--- src/rtl/rgbw_pwm_gen.sv ---
// rgbw_pwm_gen: four-channel PWM generator for the RGBW lamp.
// Duty words are double-buffered (pending -> active) and committed only at a
// period boundary or on the IDLE->RUN transition, so outputs never glitch
// mid-period. The counter advances on the clk_half tick enable.
// Optional feature: define PWM_PHASE_STAGGER_EN to offset channel i's compare
// point by i*CH_STAGGER ticks, spreading the rising edges across the period.
module rgbw_pwm_gen #(
    parameter int WIDTH      = 8,
    parameter int CH_STAGGER = 64
) (
    input  logic             clk,
    input  logic             reset,
    input  logic             clk_half,
    input  logic             en,
    input  logic             load,
    input  logic [WIDTH-1:0] duty0,
    input  logic [WIDTH-1:0] duty1,
    input  logic [WIDTH-1:0] duty2,
    input  logic [WIDTH-1:0] duty3,
    output logic             d0,
    output logic             d1,
    output logic             d2,
    output logic             d3,
    output logic             period_start,
    output logic             pending
);

    typedef enum logic {
        IDLE,
        RUN
    } state_t;

    localparam logic [WIDTH-1:0] CNT_MAX = '1;

    state_t           state;
    logic [WIDTH-1:0] cnt;
    logic [WIDTH-1:0] active  [4];
    logic [WIDTH-1:0] pend    [4];
    logic [WIDTH-1:0] duty_in [4];
    logic [WIDTH-1:0] cmp_cnt [4];
    logic [3:0]       hit;
    logic [3:0]       dv;
    logic             wrap;
    logic             commit;

    assign d0 = dv[0];
    assign d1 = dv[1];
    assign d2 = dv[2];
    assign d3 = dv[3];

    // Gather the duty inputs and derive wrap / commit events.
    always_comb begin
        duty_in[0] = duty0;
        duty_in[1] = duty1;
        duty_in[2] = duty2;
        duty_in[3] = duty3;
        wrap   = (state == RUN) && en && clk_half && (cnt == CNT_MAX);
        commit = wrap || ((state == IDLE) && en);
    end

    // Per-channel compare value and next PWM level (full scale forces constant high).
    always_comb begin
        hit = '0;
        for (int unsigned i = 0; i < 4; i++) begin
`ifdef PWM_PHASE_STAGGER_EN
            cmp_cnt[i] = cnt + WIDTH'(i * unsigned'(CH_STAGGER));
`else
            cmp_cnt[i] = cnt;
`endif
            hit[i] = (active[i] == CNT_MAX) || (cmp_cnt[i] < active[i]);
        end
    end

    // State machine, counter, duty double-buffer and registered outputs.
    always_ff @(posedge clk) begin
        if (reset) begin
            state        <= IDLE;
            cnt          <= '0;
            pending      <= 1'b0;
            period_start <= 1'b0;
            dv           <= '0;
            for (int unsigned i = 0; i < 4; i++) begin
                active[i] <= '0;
                pend[i]   <= '0;
            end
        end else begin
            period_start <= wrap;

            // A load coinciding with a commit bypasses the pending stage.
            if (commit) begin
                pending <= 1'b0;
                for (int unsigned i = 0; i < 4; i++) begin
                    if (load) begin
                        pend[i]   <= duty_in[i];
                        active[i] <= duty_in[i];
                    end else if (pending) begin
                        active[i] <= pend[i];
                    end
                end
            end else if (load) begin
                pending <= 1'b1;
                for (int unsigned i = 0; i < 4; i++) begin
                    pend[i] <= duty_in[i];
                end
            end

            case (state)
                IDLE: begin
                    cnt <= '0;
                    dv  <= '0;
                    if (en) begin
                        state <= RUN;
                    end
                end
                RUN: begin
                    if (!en) begin
                        state <= IDLE;
                        cnt   <= '0;
                        dv    <= '0;
                    end else begin
                        dv <= hit;
                        if (clk_half) begin
                            cnt <= cnt + WIDTH'(1);
                        end
                    end
                end
                default: begin
                    state <= IDLE;
                    cnt   <= '0;
                    dv    <= '0;
                end
            endcase
        end
    end

endmodule

--- config.mk ---
export PLATFORM = ihp-sg13g2
export DESIGN_NAME = rgbw_pwm_gen
export DESIGN_NICKNAME = d
export VERILOG_FILES = /design/src/rtl/rgbw_pwm_gen.sv
export SDC_FILE = /design/constraint.sdc
export NUM_CORES = 1
export LEC_CHECK = 0
export ABC_AREA = 1
export BUFFER_PORTS_ARGS = -buffer_cell sg13g2_buf_2
export CAP_MARGIN = 20
export CORE_ASPECT_RATIO = 1.75
export CORE_MARGIN = 25
export CORE_UTILIZATION = 58
export CTS_BUF_LIST = sg13g2_buf_8
export CTS_CLUSTER_SIZE = 4
export DETAILED_ROUTE_END_ITERATION = 6
export GPL_TIMING_DRIVEN = 0
export PLACE_DENSITY = 0.78
export SETUP_SLACK_MARGIN = 0.1
export SLEW_MARGIN = 40
export SYNTH_ARGS = -nofsm -noshare
export SYNTH_HDL_FRONTEND = slang
export SYNTH_SLANG_ARGS = --single-unit
--- constraint.sdc ---
create_clock -name clk -period 3.5 [get_ports clk]
set_input_delay 0.35 -clock clk [delete_from_list [all_inputs] [get_ports clk]]
set_output_delay 0.35 -clock clk [all_outputs]
set_load 0.1 [all_outputs]
==> run metrics, run 1 <==
Main synth FF type=dfrbpq_1; global routing usage summed across all routing layers=7.30%; floorplan row count=40; ANT nets after route=0; quantity of gates resized following cts=0; fraction of the cycle the final worst path needs=52.5%; total negative setup slack=0 ns; capture point of the worst path=active[1][1]; post-route clock skew=0.00467 ns; Setup Slack @ Placement=1.64 ns; number of DRC violations after detailed routing=0; sequential area share after synthesis=49.9%; category of the worst setup path launch point=flip-flop; routed length per placed instance=21.6 um; number of distinct library cell variants in the gate-level netlist after synthesis=28; endpoint arrival time on the critical path=1.95 ns; share of layout cells above drive strength 1=18.5%; final max-slew violation count=0; Synth Register Bits=79; CTS Buffer Depth=2; n_diodes=0; R2R cell count=14; number of max-capacitance violations reported=0; Synth area leaders=dfrbpq_1 (50%), nand2_1 (9.2%), o21ai_1 (6.0%), nand2_2 (4.8%), inv_1 (4.4%); post-layout net count=708; leakage power of the design=291 nW; first-pass iteration count of the detailed router=5; Critical Setup Path Class=flip-flop to flip-flop; source of the worst register-to-register timing path=cnt[6]; worst setup path start=cnt[6]; width of the chip=137 um; Vias/cell=5.57; number of instances in the synthesized netlist=515; Hold Buf Count CTS=0; utilization of the core after routing=70.2%; Yosys top cell area share=49.9%; total of fill cells in the finished design=659; relative slew slack=87.2%; cell at the root of the clock tree=buf_8; run status=complete, but fails checks; I/O pin count=43; post-layout worst setup margin=1.66 ns; Yosys warning count=1; largest net degree at the start of global routing=17; Max Clk Rate=544 MHz; maximum fanout encountered on the critical timing path=8; number of max-fanout violations in the final report=1; Die Area=27900 um^2; total congestion overflow=0; routability congestion estimate from global placement=0.503; P&R area growth vs syn=19.0%; pwr/cell area=218 nW/um^2; number of port buffers=41; Peak VDD IR=1390 uV; clock transition at the registers of the reported paths=0.03 ns; Final Hold Violating Endpoints=0; core outline area=13100 um^2; Worst R2R End=active[1][1]; final number of setup-violating endpoints=0; TritonCTS Sinks=79; Worst Max-Slew Pin Slew=0.320 ns; number of levels the H-tree was split into=4; register-to-register path setup slack=1.66 ns; total power of the final layout=2.01 mW; Iter 0 DRT Violations=235; endpoint kind of the worst setup timing path=flip-flop; y dimension of the die=203 um; wirelength, routed=14500 um; number of antenna violations at the first check in global routing=0; number of well-tap cells placed=0; wire length of the first global-routing pass=23000 um; CTS buffer count=17; number of global-route vias before repair=3652; cell taking the most area after synthesis=dfrbpq_1; vias after detailed routing=3732; worst endpoint required time=3.61 ns; violated checks=max-fanout violations; classification of the worst-slack hold path=primary input to flip-flop; number of buffers inserted to repair setup after CTS=0; post-synthesis average cell area=15.0 um^2; Post-DP HPWL=11500 um; clock tree from TritonCTS=done; setup repair after global routing missed its margin=no; effective utilization at floorplan=59.0%; source-to-sink clock delay at the later pin of the worst-skew pair=0.23 ns; area of the mapped netlist=7750 um^2; Final Critical Period=1.84 ns
[critical path, stage by stage, from the launching register on]
cell      delay, ns
dfrbpq_1       0.18
buf_8          0.07
buf_1          0.17
nand3_1        0.14
nor3_2         0.10
nand2_2        0.08
nand2b_2       0.07
nand2_2        0.07
buf_4          0.10
buf_1          0.19
buf_4          0.14
buf_1          0.15
a21oi_1        0.12
nand2b_1       0.10
nand2_1        0.05
[sequential cells by signal, summed over array words and instances, names as in the netlist]
name	count
active	32
dv	4
state	1
period_start	1
pending	1
pend	32
cnt	8
[per-layer routing]
metal,global-route usage (%),vias up,share of wire (%),routed length (um)
Metal3,9.64,156,36,5270
Metal1,-,1931,-,-
Metal4,0.516,0,7.9,1140
Metal5,0,-,0,0
Metal2,20.4,1645,56,8090
[synthesized netlist by cell type (2+ instances only)]
cell / number
nand2_1: 98
dfrbpq_1: 79
inv_1: 63
o21ai_1: 51
nor2_1: 47
nand2_2: 34
a21oi_1: 33
nand2b_1: 32
a22oi_1: 23
buf_8: 9
buf_2: 6
buf_1: 5
nor3_1: 5
nand3_1: 4
nand4_1: 4
buf_16: 3
buf_4: 3
inv_2: 2
nand2b_2: 2
nor2_2: 2
nor3_2: 2
xnor2_1: 2
[kinds of logic after synthesis]
family | after synthesis | share of synthesized area (%)
other cells | 1 | 0.0937
flops | 79 | 49.9
xor+xnor | 2 | 0.375
simple gates | 233 | 25.4
compound gates | 108 | 13.2
buf+inv | 92 | 11.0
[placed cells by master, fill, tap and decap left out, drive strengths merged]
master,Yosys,routed
nor2b,1,1
a21oi,33,33
a22oi,23,23
nand2b,34,34
buf,26,102
nand4,4,4
tiehi,1,79
dfrbpq,79,79
nor4,2,2
nand3,4,4
nor3,7,7
nand2,132,132
xnor2,2,2
nor2,49,49
inv,66,67
a21o,1,1
o21ai,51,51
[power by group]
| part | switching, mW | internal, mW | total [mW] |
|---|---|---|---|
| combinational | 0.0786 | 0.0574 | 0.136 |
| clock | 0.227 | 0.354 | 0.581 |
| sequential | 0.0226 | 1.27 | 1.30 |
| total | 0.328 | 1.69 | 2.01 |
[through the flow]
| stage | instance area [um^2] | cells | hold WS (ns) |
|---|---|---|---|
| floorplan | 8320 | 593 | 0.267 |
| global placement | 8690 | 634 | 0.277 |
| detailed placement | 8820 | 652 | 0.285 |
| CTS | 9220 | 670 | 0.239 |
| global route | 9220 | 670 | 0.222 |
| finish | 9220 | 670 | 0.249 |
[how the worst min path moves through the flow]
stage,cells after the start,slack [ns],startpoint,endpoint
2_1_floorplan,2,0.27,pend[2][0],pend[2][0]
3_3_place_gp,2,0.28,pend[0][3],pend[0][3]
3_5_place_dp,2,0.29,pend[0][7],pend[0][7]
4_1_cts,2,0.24,reset,state
5_1_grt,2,0.22,reset,state
6_report,2,0.25,reset,state
[area by class of cell]
type	count	area (um^2)	share of cell area (%)
clock inverters	1	5.44	0.0590
plain buffers	26	483	5.23
flip-flops and latches	79	3870	42.0
repair buffers	59	503	5.45
clock buffers	17	401	4.35
tie cells	79	573	6.22
inverters	66	368	3.99
multi-input cells	343	3020	32.7
Note: power is estimated with default switching activity, not from simulation.
==> run 2, diff against run 1 <==
--- a/config.mk
+++ b/config.mk
@@ -5,17 +5,17 @@
 export SDC_FILE = /design/constraint.sdc
 export NUM_CORES = 1
 export LEC_CHECK = 0
-export ABC_AREA = 1
+export ABC_AREA = 0
 export BUFFER_PORTS_ARGS = -buffer_cell sg13g2_buf_2
 export CAP_MARGIN = 20
 export CORE_ASPECT_RATIO = 1.75
 export CORE_MARGIN = 25
-export CORE_UTILIZATION = 58
+export CORE_UTILIZATION = 54
 export CTS_BUF_LIST = sg13g2_buf_8
 export CTS_CLUSTER_SIZE = 4
 export DETAILED_ROUTE_END_ITERATION = 6
 export GPL_TIMING_DRIVEN = 0
-export PLACE_DENSITY = 0.78
+export PLACE_DENSITY = 0.77
 export SETUP_SLACK_MARGIN = 0.1
 export SLEW_MARGIN = 40
 export SYNTH_ARGS = -nofsm -noshare
==> constraint.sdc (replaced) <==
create_clock -name clk -period 1.5 [get_ports clk]
set_input_delay 0.15 -clock clk [delete_from_list [all_inputs] [get_ports clk]]
set_output_delay 0.15 -clock clk [all_outputs]
set_load 0.1 [all_outputs]
==> run 2 against run 1 <==
  * The run ends with max-fanout violations, negative setup slack unresolved
  * Clock skew increased by 0.0038 ns
  * Count of clock-buffer cells in the layout is the same
  * Clock power rose by 150%
  * Largest power group unchanged
  * Area after synthesis fell by 2.4%
  * Critical endpoint is now active[2][7]
  * Register-to-register slack worse by 1.7 ns
  * Sequential cell count is the same
  * Sequential share of layout area fell by 1.4 points
  * Non-clock buffer count rose by 31
  * Global-route usage rose by 0.39 points
==> run metrics, run 2 <==
worst setup path start=cnt[1]; depth of the critical timing path with buffers and inverters included=12 (-2); most used standard cells in the synthesized netlist=dfrbpq_1 (79), a21oi_1 (69), nand2_1 (48); number of max-capacitance violations reported=0 (unchanged); total power of the final layout=4.82 mW (+140%); leakage power of the design=317 nW (+8.7%); post-layout worst setup margin=-0.00453 ns (-1.67 ns); number of levels the H-tree was split into=4 (unchanged); number of well-tap cells placed=0 (unchanged); clock transition at the registers of the reported paths=0.03 ns (about the same); worst endpoint required time=1.59 ns (-2.02 ns); Worst R2R End=active[2][7]; Metal3 usage in global routing=9.55% (-0.093 points); Metal2 track demand over resource in global routing=22.1% (+1.8 points); worst-path cell chain=buf_8 -> buf_16 -> and4_2 -> nand3_1 -> o21ai_1 -> nand3_1 -> buf_4 -> buf_8 -> buf_16 -> buf_16 -> buf_16 -> o21ai_1; cell taking the most area after synthesis=dfrbpq_1; number of instances in the synthesized netlist=478 (-7.2%); Die Area=28800 um^2 (+3.4%); clock tree from TritonCTS=done; core outline area=13800 um^2 (+4.8%); total of fill cells in the finished design=693 (+5.2%); endpoint kind of the worst setup timing path=flip-flop; library cell contributing the largest single delay on the critical path=dfrbpq_2; final max-slew violation count=0 (unchanged); Yosys top cell area share=51.2% (+1.2 points); detailed-routed wire length on Metal3=5550 um (+5.2%); number of port buffers=41 (unchanged); total congestion overflow=0 (unchanged); final design area excluding fillers=9540 um^2 (+3.4%); I/O pin count=43 (unchanged); wirelength, routed=15600 um (+7.8%); largest net degree at the start of global routing=17 (unchanged); Critical Setup Path Class=flip-flop to flip-flop; first-pass iteration count of the detailed router=4 (-1); violated checks=max-fanout violations, negative setup slack; floorplan row count=41 (+2.5%); highest cell delay on the worst timing path=0.19 ns (about the same); number of antenna violations at the first check in global routing=0 (unchanged); Metal4 capacity usage during global routing=0.719% (+0.20 points); ANT nets after route=0 (unchanged); grt peak-use layer=Metal2; Post-DP HPWL=12400 um (+7.6%); classification of the worst-slack hold path=primary input to flip-flop; cell at the root of the clock tree=buf_8; maximum fanout encountered on the critical timing path=8 (unchanged); global routing usage summed across all routing layers=7.69% (+0.39 points); Iter 0 DRT Violations=276 (+17%); category of the worst setup path launch point=flip-flop; width of the chip=139 um (+1.5%); n_diodes=0 (unchanged); number of global-route vias before repair=3646 (-0.16%); pwr/cell area=505 nW/um^2 (+130%); commonest non-fill, non-tap cells in the layout=tiehi (79), dfrbpq_1 (77), a21oi_1 (68), buf_1 (49), nand2_1 (48); Final Hold Violating Endpoints=0 (unchanged); post-layout net count=692 (-2.3%); R2R cell count=12 (-2); area of the mapped netlist=7570 um^2 (-2.4%); Vias/cell=5.80 (+4.1%); standard cell area after detailed placement=8710 um^2 (-1.2%); number of distinct library cell variants in the gate-level netlist after synthesis=27 (-3.6%); vias after detailed routing=3873 (+3.8%); source-to-sink clock delay at the later pin of the worst-skew pair=0.23 ns (about the same); effective utilization at floorplan=55.0% (-4.0 points); Main synth FF type=dfrbpq_1; Synth area leaders=dfrbpq_1 (51%), a21oi_1 (8.3%), nand2b_1 (5.4%), o21ai_1 (4.9%), nor2b_1 (4.8%); capture point of the worst path=active[2][7]; Metal4 WL=1360 um (+19%); largest registers=active: 32 flops, pend: 32 flops, cnt: 8 flops; Hold Buf Count CTS=0 (unchanged); source of the worst register-to-register timing path=cnt[1]; share of layout cells above drive strength 1=13.3% (-5.2 points); y dimension of the die=207 um (+1.8%); Max Clk Rate=665 MHz (+22%); Peak VDD IR=5310 uV (+280%); TritonCTS Sinks=79 (unchanged); Yosys warning count=1 (unchanged); final number of setup-violating endpoints=1 (+1); routed length per placed instance=23.4 um (+8.1%); relative slew slack=90.3% (+3.1 points); register-to-register path setup slack=-0.005 ns (-1.67 ns); endpoint arrival time on the critical path=1.59 ns (-0.36 ns); Final Critical Period=1.50 ns (-0.334 ns); routability congestion estimate from global placement=0.486 (-3.4%); cell type with the highest occurrence count on the critical path=buf_16; number of DRC violations after detailed routing=0 (unchanged); P&R area growth vs syn=26.1%; wire length of the first global-routing pass=24300 um (+5.7%); kind of cell adding the most delay to the critical path=buffers and inverters; fraction of the cycle the final worst path needs=100% (+48 points); setup repair after global routing missed its margin=yes; CTS buffer count=17 (unchanged); post-route clock skew=0.00844 ns (+0.00377 ns); cell with the most instances after synthesis=dfrbpq_1; Metal2 wire length=8700 um (+7.5%); CTS Buffer Depth=2 (unchanged); post-synthesis average cell area=15.8 um^2 (+5.2%); Worst Max-Slew Pin Slew=0.242 ns (-0.0781 ns); total buffers and inverters traversed by the critical path=7 (+1); number of max-fanout violations in the final report=1 (unchanged); number of instances on the worst hold path=3 (+1); most common cell after layout, fill and taps aside=tiehi; sequential area share after synthesis=51.2% (+1.2 points); Synth Register Bits=79 (unchanged); run status=complete, but fails checks
run 2: worst min path at each step:
| stage | slack, ns | startpoint | to |
|---|---|---|---|
| 2_1_floorplan | 0.26 | duty1[0] | pend[1][0] |
| 3_3_place_gp | 0.29 | pend[3][1] | pend[3][1] |
| 3_5_place_dp | 0.29 | pend[1][6] | pend[1][6] |
| 4_1_cts | 0.08 | duty1[0] | pend[1][0] |
| 5_1_grt | 0.08 | duty2[1] | pend[2][1] |
| 6_report | 0.1 | duty1[0] | pend[1][0] |
run 2: through the flow:
| step | std cells | utilization (%) | hold slack (ns) | TNS, ns | setup WS (ns) |
|---|---|---|---|---|---|
| detailed placement | 625 | 63.3 | 0.294 | -15.79 | -0.657 |
| finish | 668 | 69.3 | 0.0974 | -0.00453 | -0.00453 |
| CTS | 666 | 69.0 | 0.0826 | -0.00733 | -0.00371 |
| global route | 668 | 69.3 | 0.0770 | -1.72 | -0.0990 |
| global placement | 597 | 61.8 | 0.292 | 0 | 0.00560 |
| floorplan | 556 | - | 0.256 | 0 | 0.139 |
run 2: routing by layer:
layer	share of wire, %	vias up
Metal1	-	1980
Metal2	56	1691
Metal3	35	200
Metal4	8.7	2
Metal5	0.15	-
run 2: report_power, final:
group / internal (mW) / total [mW] / switching [mW]
Combinational: 0.171 / 0.370 / 0.199
Sequential: 2.97 / 3.01 / 0.0433
Clock: 0.854 / 1.44 / 0.584
run 2: logic make-up (layout without fill, tap and decap cells):
kind of cell / count (synthesis) / after routing / synth area share (%)
other: 1 / 79 / 0.0959
AOI/OAI and AO/OA: 133 / 133 / 17.1
xor gates and xnor gates: 8 / 8 / 1.53
buffers and inverters: 55 / 167 / 7.10
and+or+nand+nor: 202 / 202 / 23.0
DFF: 79 / 79 / 51.2
run 2: layout make-up:
cell class | instances | area, um^2 | area share, %
Clock inverter | 15 | 81.6 | 0.856
Inverter | 19 | 103 | 1.08
Tie cell | 79 | 573 | 6.01
Sequential cell | 79 | 3870 | 40.6
Clock buffer | 17 | 401 | 4.20
Multi-Input combinational cell | 343 | 3160 | 33.1
Timing Repair Buffer | 80 | 896 | 9.40
Buffer | 36 | 454 | 4.75
run 2: worst reg2reg max path: cells and delay by family, from the launching register on:
family                 cells  stage delay, ns
buffers and inverters      7            0.53
AND/OR/NAND/NOR            3            0.40
AO/OA/AOI/OAI              2            0.25
flip-flops                 1            0.19
run 2: what timing repair did:
item	in CTS	in global routing
gates resized for setup	32	5
endpoints found under the setup margin	33	36
setup buffers	9	2
pin swaps	21	3
gates cloned	0	0
==> run 3, diff against run 2 <==
--- a/config.mk
+++ b/config.mk
@@ -5,17 +5,17 @@
 export SDC_FILE = /design/constraint.sdc
 export NUM_CORES = 1
 export LEC_CHECK = 0
-export ABC_AREA = 0
+export ABC_AREA = 1
 export BUFFER_PORTS_ARGS = -buffer_cell sg13g2_buf_2
 export CAP_MARGIN = 20
 export CORE_ASPECT_RATIO = 1.75
 export CORE_MARGIN = 25
-export CORE_UTILIZATION = 54
+export CORE_UTILIZATION = 55
 export CTS_BUF_LIST = sg13g2_buf_8
 export CTS_CLUSTER_SIZE = 4
 export DETAILED_ROUTE_END_ITERATION = 6
 export GPL_TIMING_DRIVEN = 0
-export PLACE_DENSITY = 0.77
+export PLACE_DENSITY = 0.78
 export SETUP_SLACK_MARGIN = 0.1
 export SLEW_MARGIN = 40
 export SYNTH_ARGS = -nofsm -noshare
==> run 3 against run 2 <==
  * The flow finishes with violations (max-fanout violations)
  * Sequential cell count did not move
  * Fmax rose by 0.84%
  * Power fell by 1.4%
  * Routed wire length fell by 3.7%
  * Via count fell by 0.77%
  * Non-clock buffer count fell by 3
==> run metrics, run 3 (synthesized netlist as in run 1, its figures left out) <==
run status=complete, but fails checks; violated checks=max-fanout violations; global routing usage summed across all routing layers=7.14% (-0.55 points); relative slew slack=86.7% (-3.6 points); CTS Buffer Depth=2 (unchanged); number of max-fanout violations in the final report=1 (unchanged); number of DRC violations after detailed routing=0 (unchanged); highest cell delay on the worst timing path=0.18 ns (about the same); final-layout worst hold slack=0.0506 ns (-0.0468 ns); y dimension of the die=207 um (+0.21%); Hold Buf Count CTS=0 (unchanged); CTS buffer count=17 (unchanged); largest net degree at the start of global routing=17 (unchanged); Post-DP HPWL=11200 um (-9.7%); number of port buffers=41 (unchanged); total buffers and inverters traversed by the critical path=13 (+6); combined area of the multi-input logic cells=3170 um^2 (+0.29%); Vias/cell=5.51 (-5.0%); number of global-route vias before repair=3657 (+0.30%); wire length of the first global-routing pass=22700 um (-6.6%); Final Critical Period=1.49 ns (-0.0125 ns); commonest non-fill, non-tap cells in the layout=nand2_1 (96), dfrbpq_1 (79), tiehi (79), inv_1 (64), o21ai_1 (51); post-route clock skew=0.00380 ns (-0.00464 ns); setup repair after global routing missed its margin=yes; category of the worst setup path launch point=flip-flop; TritonCTS Sinks=79 (unchanged); worst-path cell chain=buf_8 -> buf_16 -> nand3_1 -> nor3_2 -> nand2_2 -> buf_1 -> buf_1 -> buf_1 -> buf_1 -> buf_1 -> buf_1 -> buf_1 -> buf_1 -> buf_1 -> buf_1 -> buf_2 -> nor2_2; n_diodes=0 (unchanged); share of layout cells above drive strength 1=24.2% (+11 points); endpoint kind of the worst setup timing path=flip-flop; I/O pin count=43 (unchanged); number of well-tap cells placed=0 (unchanged); routed length per placed instance=21.6 um (-7.8%); Iter 0 DRT Violations=202 (-27%); Non-Filler Instances=698 (+4.5%); worst setup path start=cnt[6]; ANT nets after route=0 (unchanged); total of fill cells in the finished design=626 (-9.7%); clock tree from TritonCTS=done; routability congestion estimate from global placement=0.503 (+3.5%); core outline area=13800 um^2 (+0.54%); clock transition at the registers of the reported paths=0.03 ns (about the same); cell at the root of the clock tree=buf_8; endpoint arrival time on the critical path=1.60 ns (about the same); vias after detailed routing=3843 (-0.77%); floorplan row count=41 (unchanged); effective utilization at floorplan=56.0% (+1.0 points); wirelength, routed=15100 um (-3.7%); standard cell area after detailed placement=8820 um^2 (+1.2%); final design area excluding fillers=10100 um^2 (+5.5%); number of max-capacitance violations reported=0 (unchanged); area occupied by registers=3870 um^2 (about the same); Die Area=28900 um^2 (+0.39%); largest registers=active: 32 flops, pend: 32 flops, cnt: 8 flops; final max-slew violation count=0 (unchanged); P&R area growth vs syn=29.9%; worst endpoint required time=1.61 ns (+0.02 ns); pwr/cell area=472 nW/um^2 (-6.6%); Max Clk Rate=670 MHz (+0.84%); Worst Max-Slew Pin Slew=0.332 ns (+0.0902 ns); classification of the worst-slack hold path=primary input to flip-flop; kind of cell adding the most delay to the critical path=buffers and inverters; number of levels the H-tree was split into=4 (unchanged); Min-Delay Startpoint=reset; library cell contributing the largest single delay on the critical path=dfrbpq_1; Critical Setup Path Class=flip-flop to flip-flop; source of the worst register-to-register timing path=cnt[6]; placed cells=652 (+4.3%); number of antenna violations at the first check in global routing=0 (unchanged); post-layout net count=736 (+6.4%); leakage power of the design=308 nW (-2.8%); first-pass iteration count of the detailed router=5 (+1); maximum fanout encountered on the critical timing path=2 (-6); width of the chip=140 um (+0.18%); final number of setup-violating endpoints=0 (-1); cell type with the highest occurrence count on the critical path=buf_1; fraction of the cycle the final worst path needs=99.5% (-0.84 points); Final Hold Violating Endpoints=0 (unchanged); most common cell after layout, fill and taps aside=nand2_1; total congestion overflow=0 (unchanged); Peak VDD IR=4270 uV (-20%); source-to-sink clock delay at the later pin of the worst-skew pair=0.23 ns (about the same)
[run 3: cell count changes in the layout (fill, tap and decap cells not counted), sizes merged, moves of 8 or more]
cell	delta
a21oi	-36
nand2b	-11
nor2b	-39
a22oi	+17
a21o	-8
nor2	+33
nand3	-28
nand2	+83
inv	+33
o21ai	+10
a221oi	-8
[run 3: through the flow]
stage	setup WS, ns	total power [mW]	util (%)	setup TNS, ns
floorplan	0.195	3.26	-	0
global placement	0.285	3.34	62.8	0
detailed placement	-0.281	3.36	63.7	-5.37
CTS	0.0753	4.73	69.2	0
global route	-0.0651	4.89	72.7	-0.290
finish	0.00800	4.75	72.7	0
[run 3: area by class of cell]
| cell class | instances | area share, % |
|---|---|---|
| Clock inverter | 1 | 0.0541 |
| Buffer | 26 | 5.70 |
| Sequential cell | 79 | 38.5 |
| Inverter | 66 | 3.66 |
| Timing Repair Buffer | 87 | 11.0 |
| Tie cell | 79 | 5.70 |
| Multi-Input combinational cell | 343 | 31.5 |
| Clock buffer | 17 | 3.98 |
[run 3: repair_timing]
action / 4_1_cts / 5_1_grt
gates resized for setup: 39 / 41
setup buffers: 15 / 13
endpoints found under the setup margin: 32 / 31
pin swaps: 1 / 6
[run 3: path summary, 6_finish.rpt]
| path | endpoint | slack [ns] | cells after the start |
|---|---|---|---|
| worst max-delay path | period_start | 0.008 | 17 |
| worst min register to register | pend[0][1] | 0.29 | 2 |
| worst max register to register | period_start | 0.008 | 17 |
| worst min-delay path | period_start | 0.05 | 2 |
[run 3: where the power goes]
group          total (mW)  internal [mW]  switching (mW)
logic               0.370          0.172           0.198
registers            3.03           2.97          0.0527
clock network        1.35          0.825           0.530
total                4.75           3.97           0.780
[run 3: routing by layer]
metal	wire length, um	track usage [%]	vias up	share of wire (%)
Metal3	5550	9.73	135	37
Metal4	1040	0.455	0	6.9
Metal5	0	0	-	0
Metal1	-	-	1991	-
Metal2	8460	19.7	1717	56
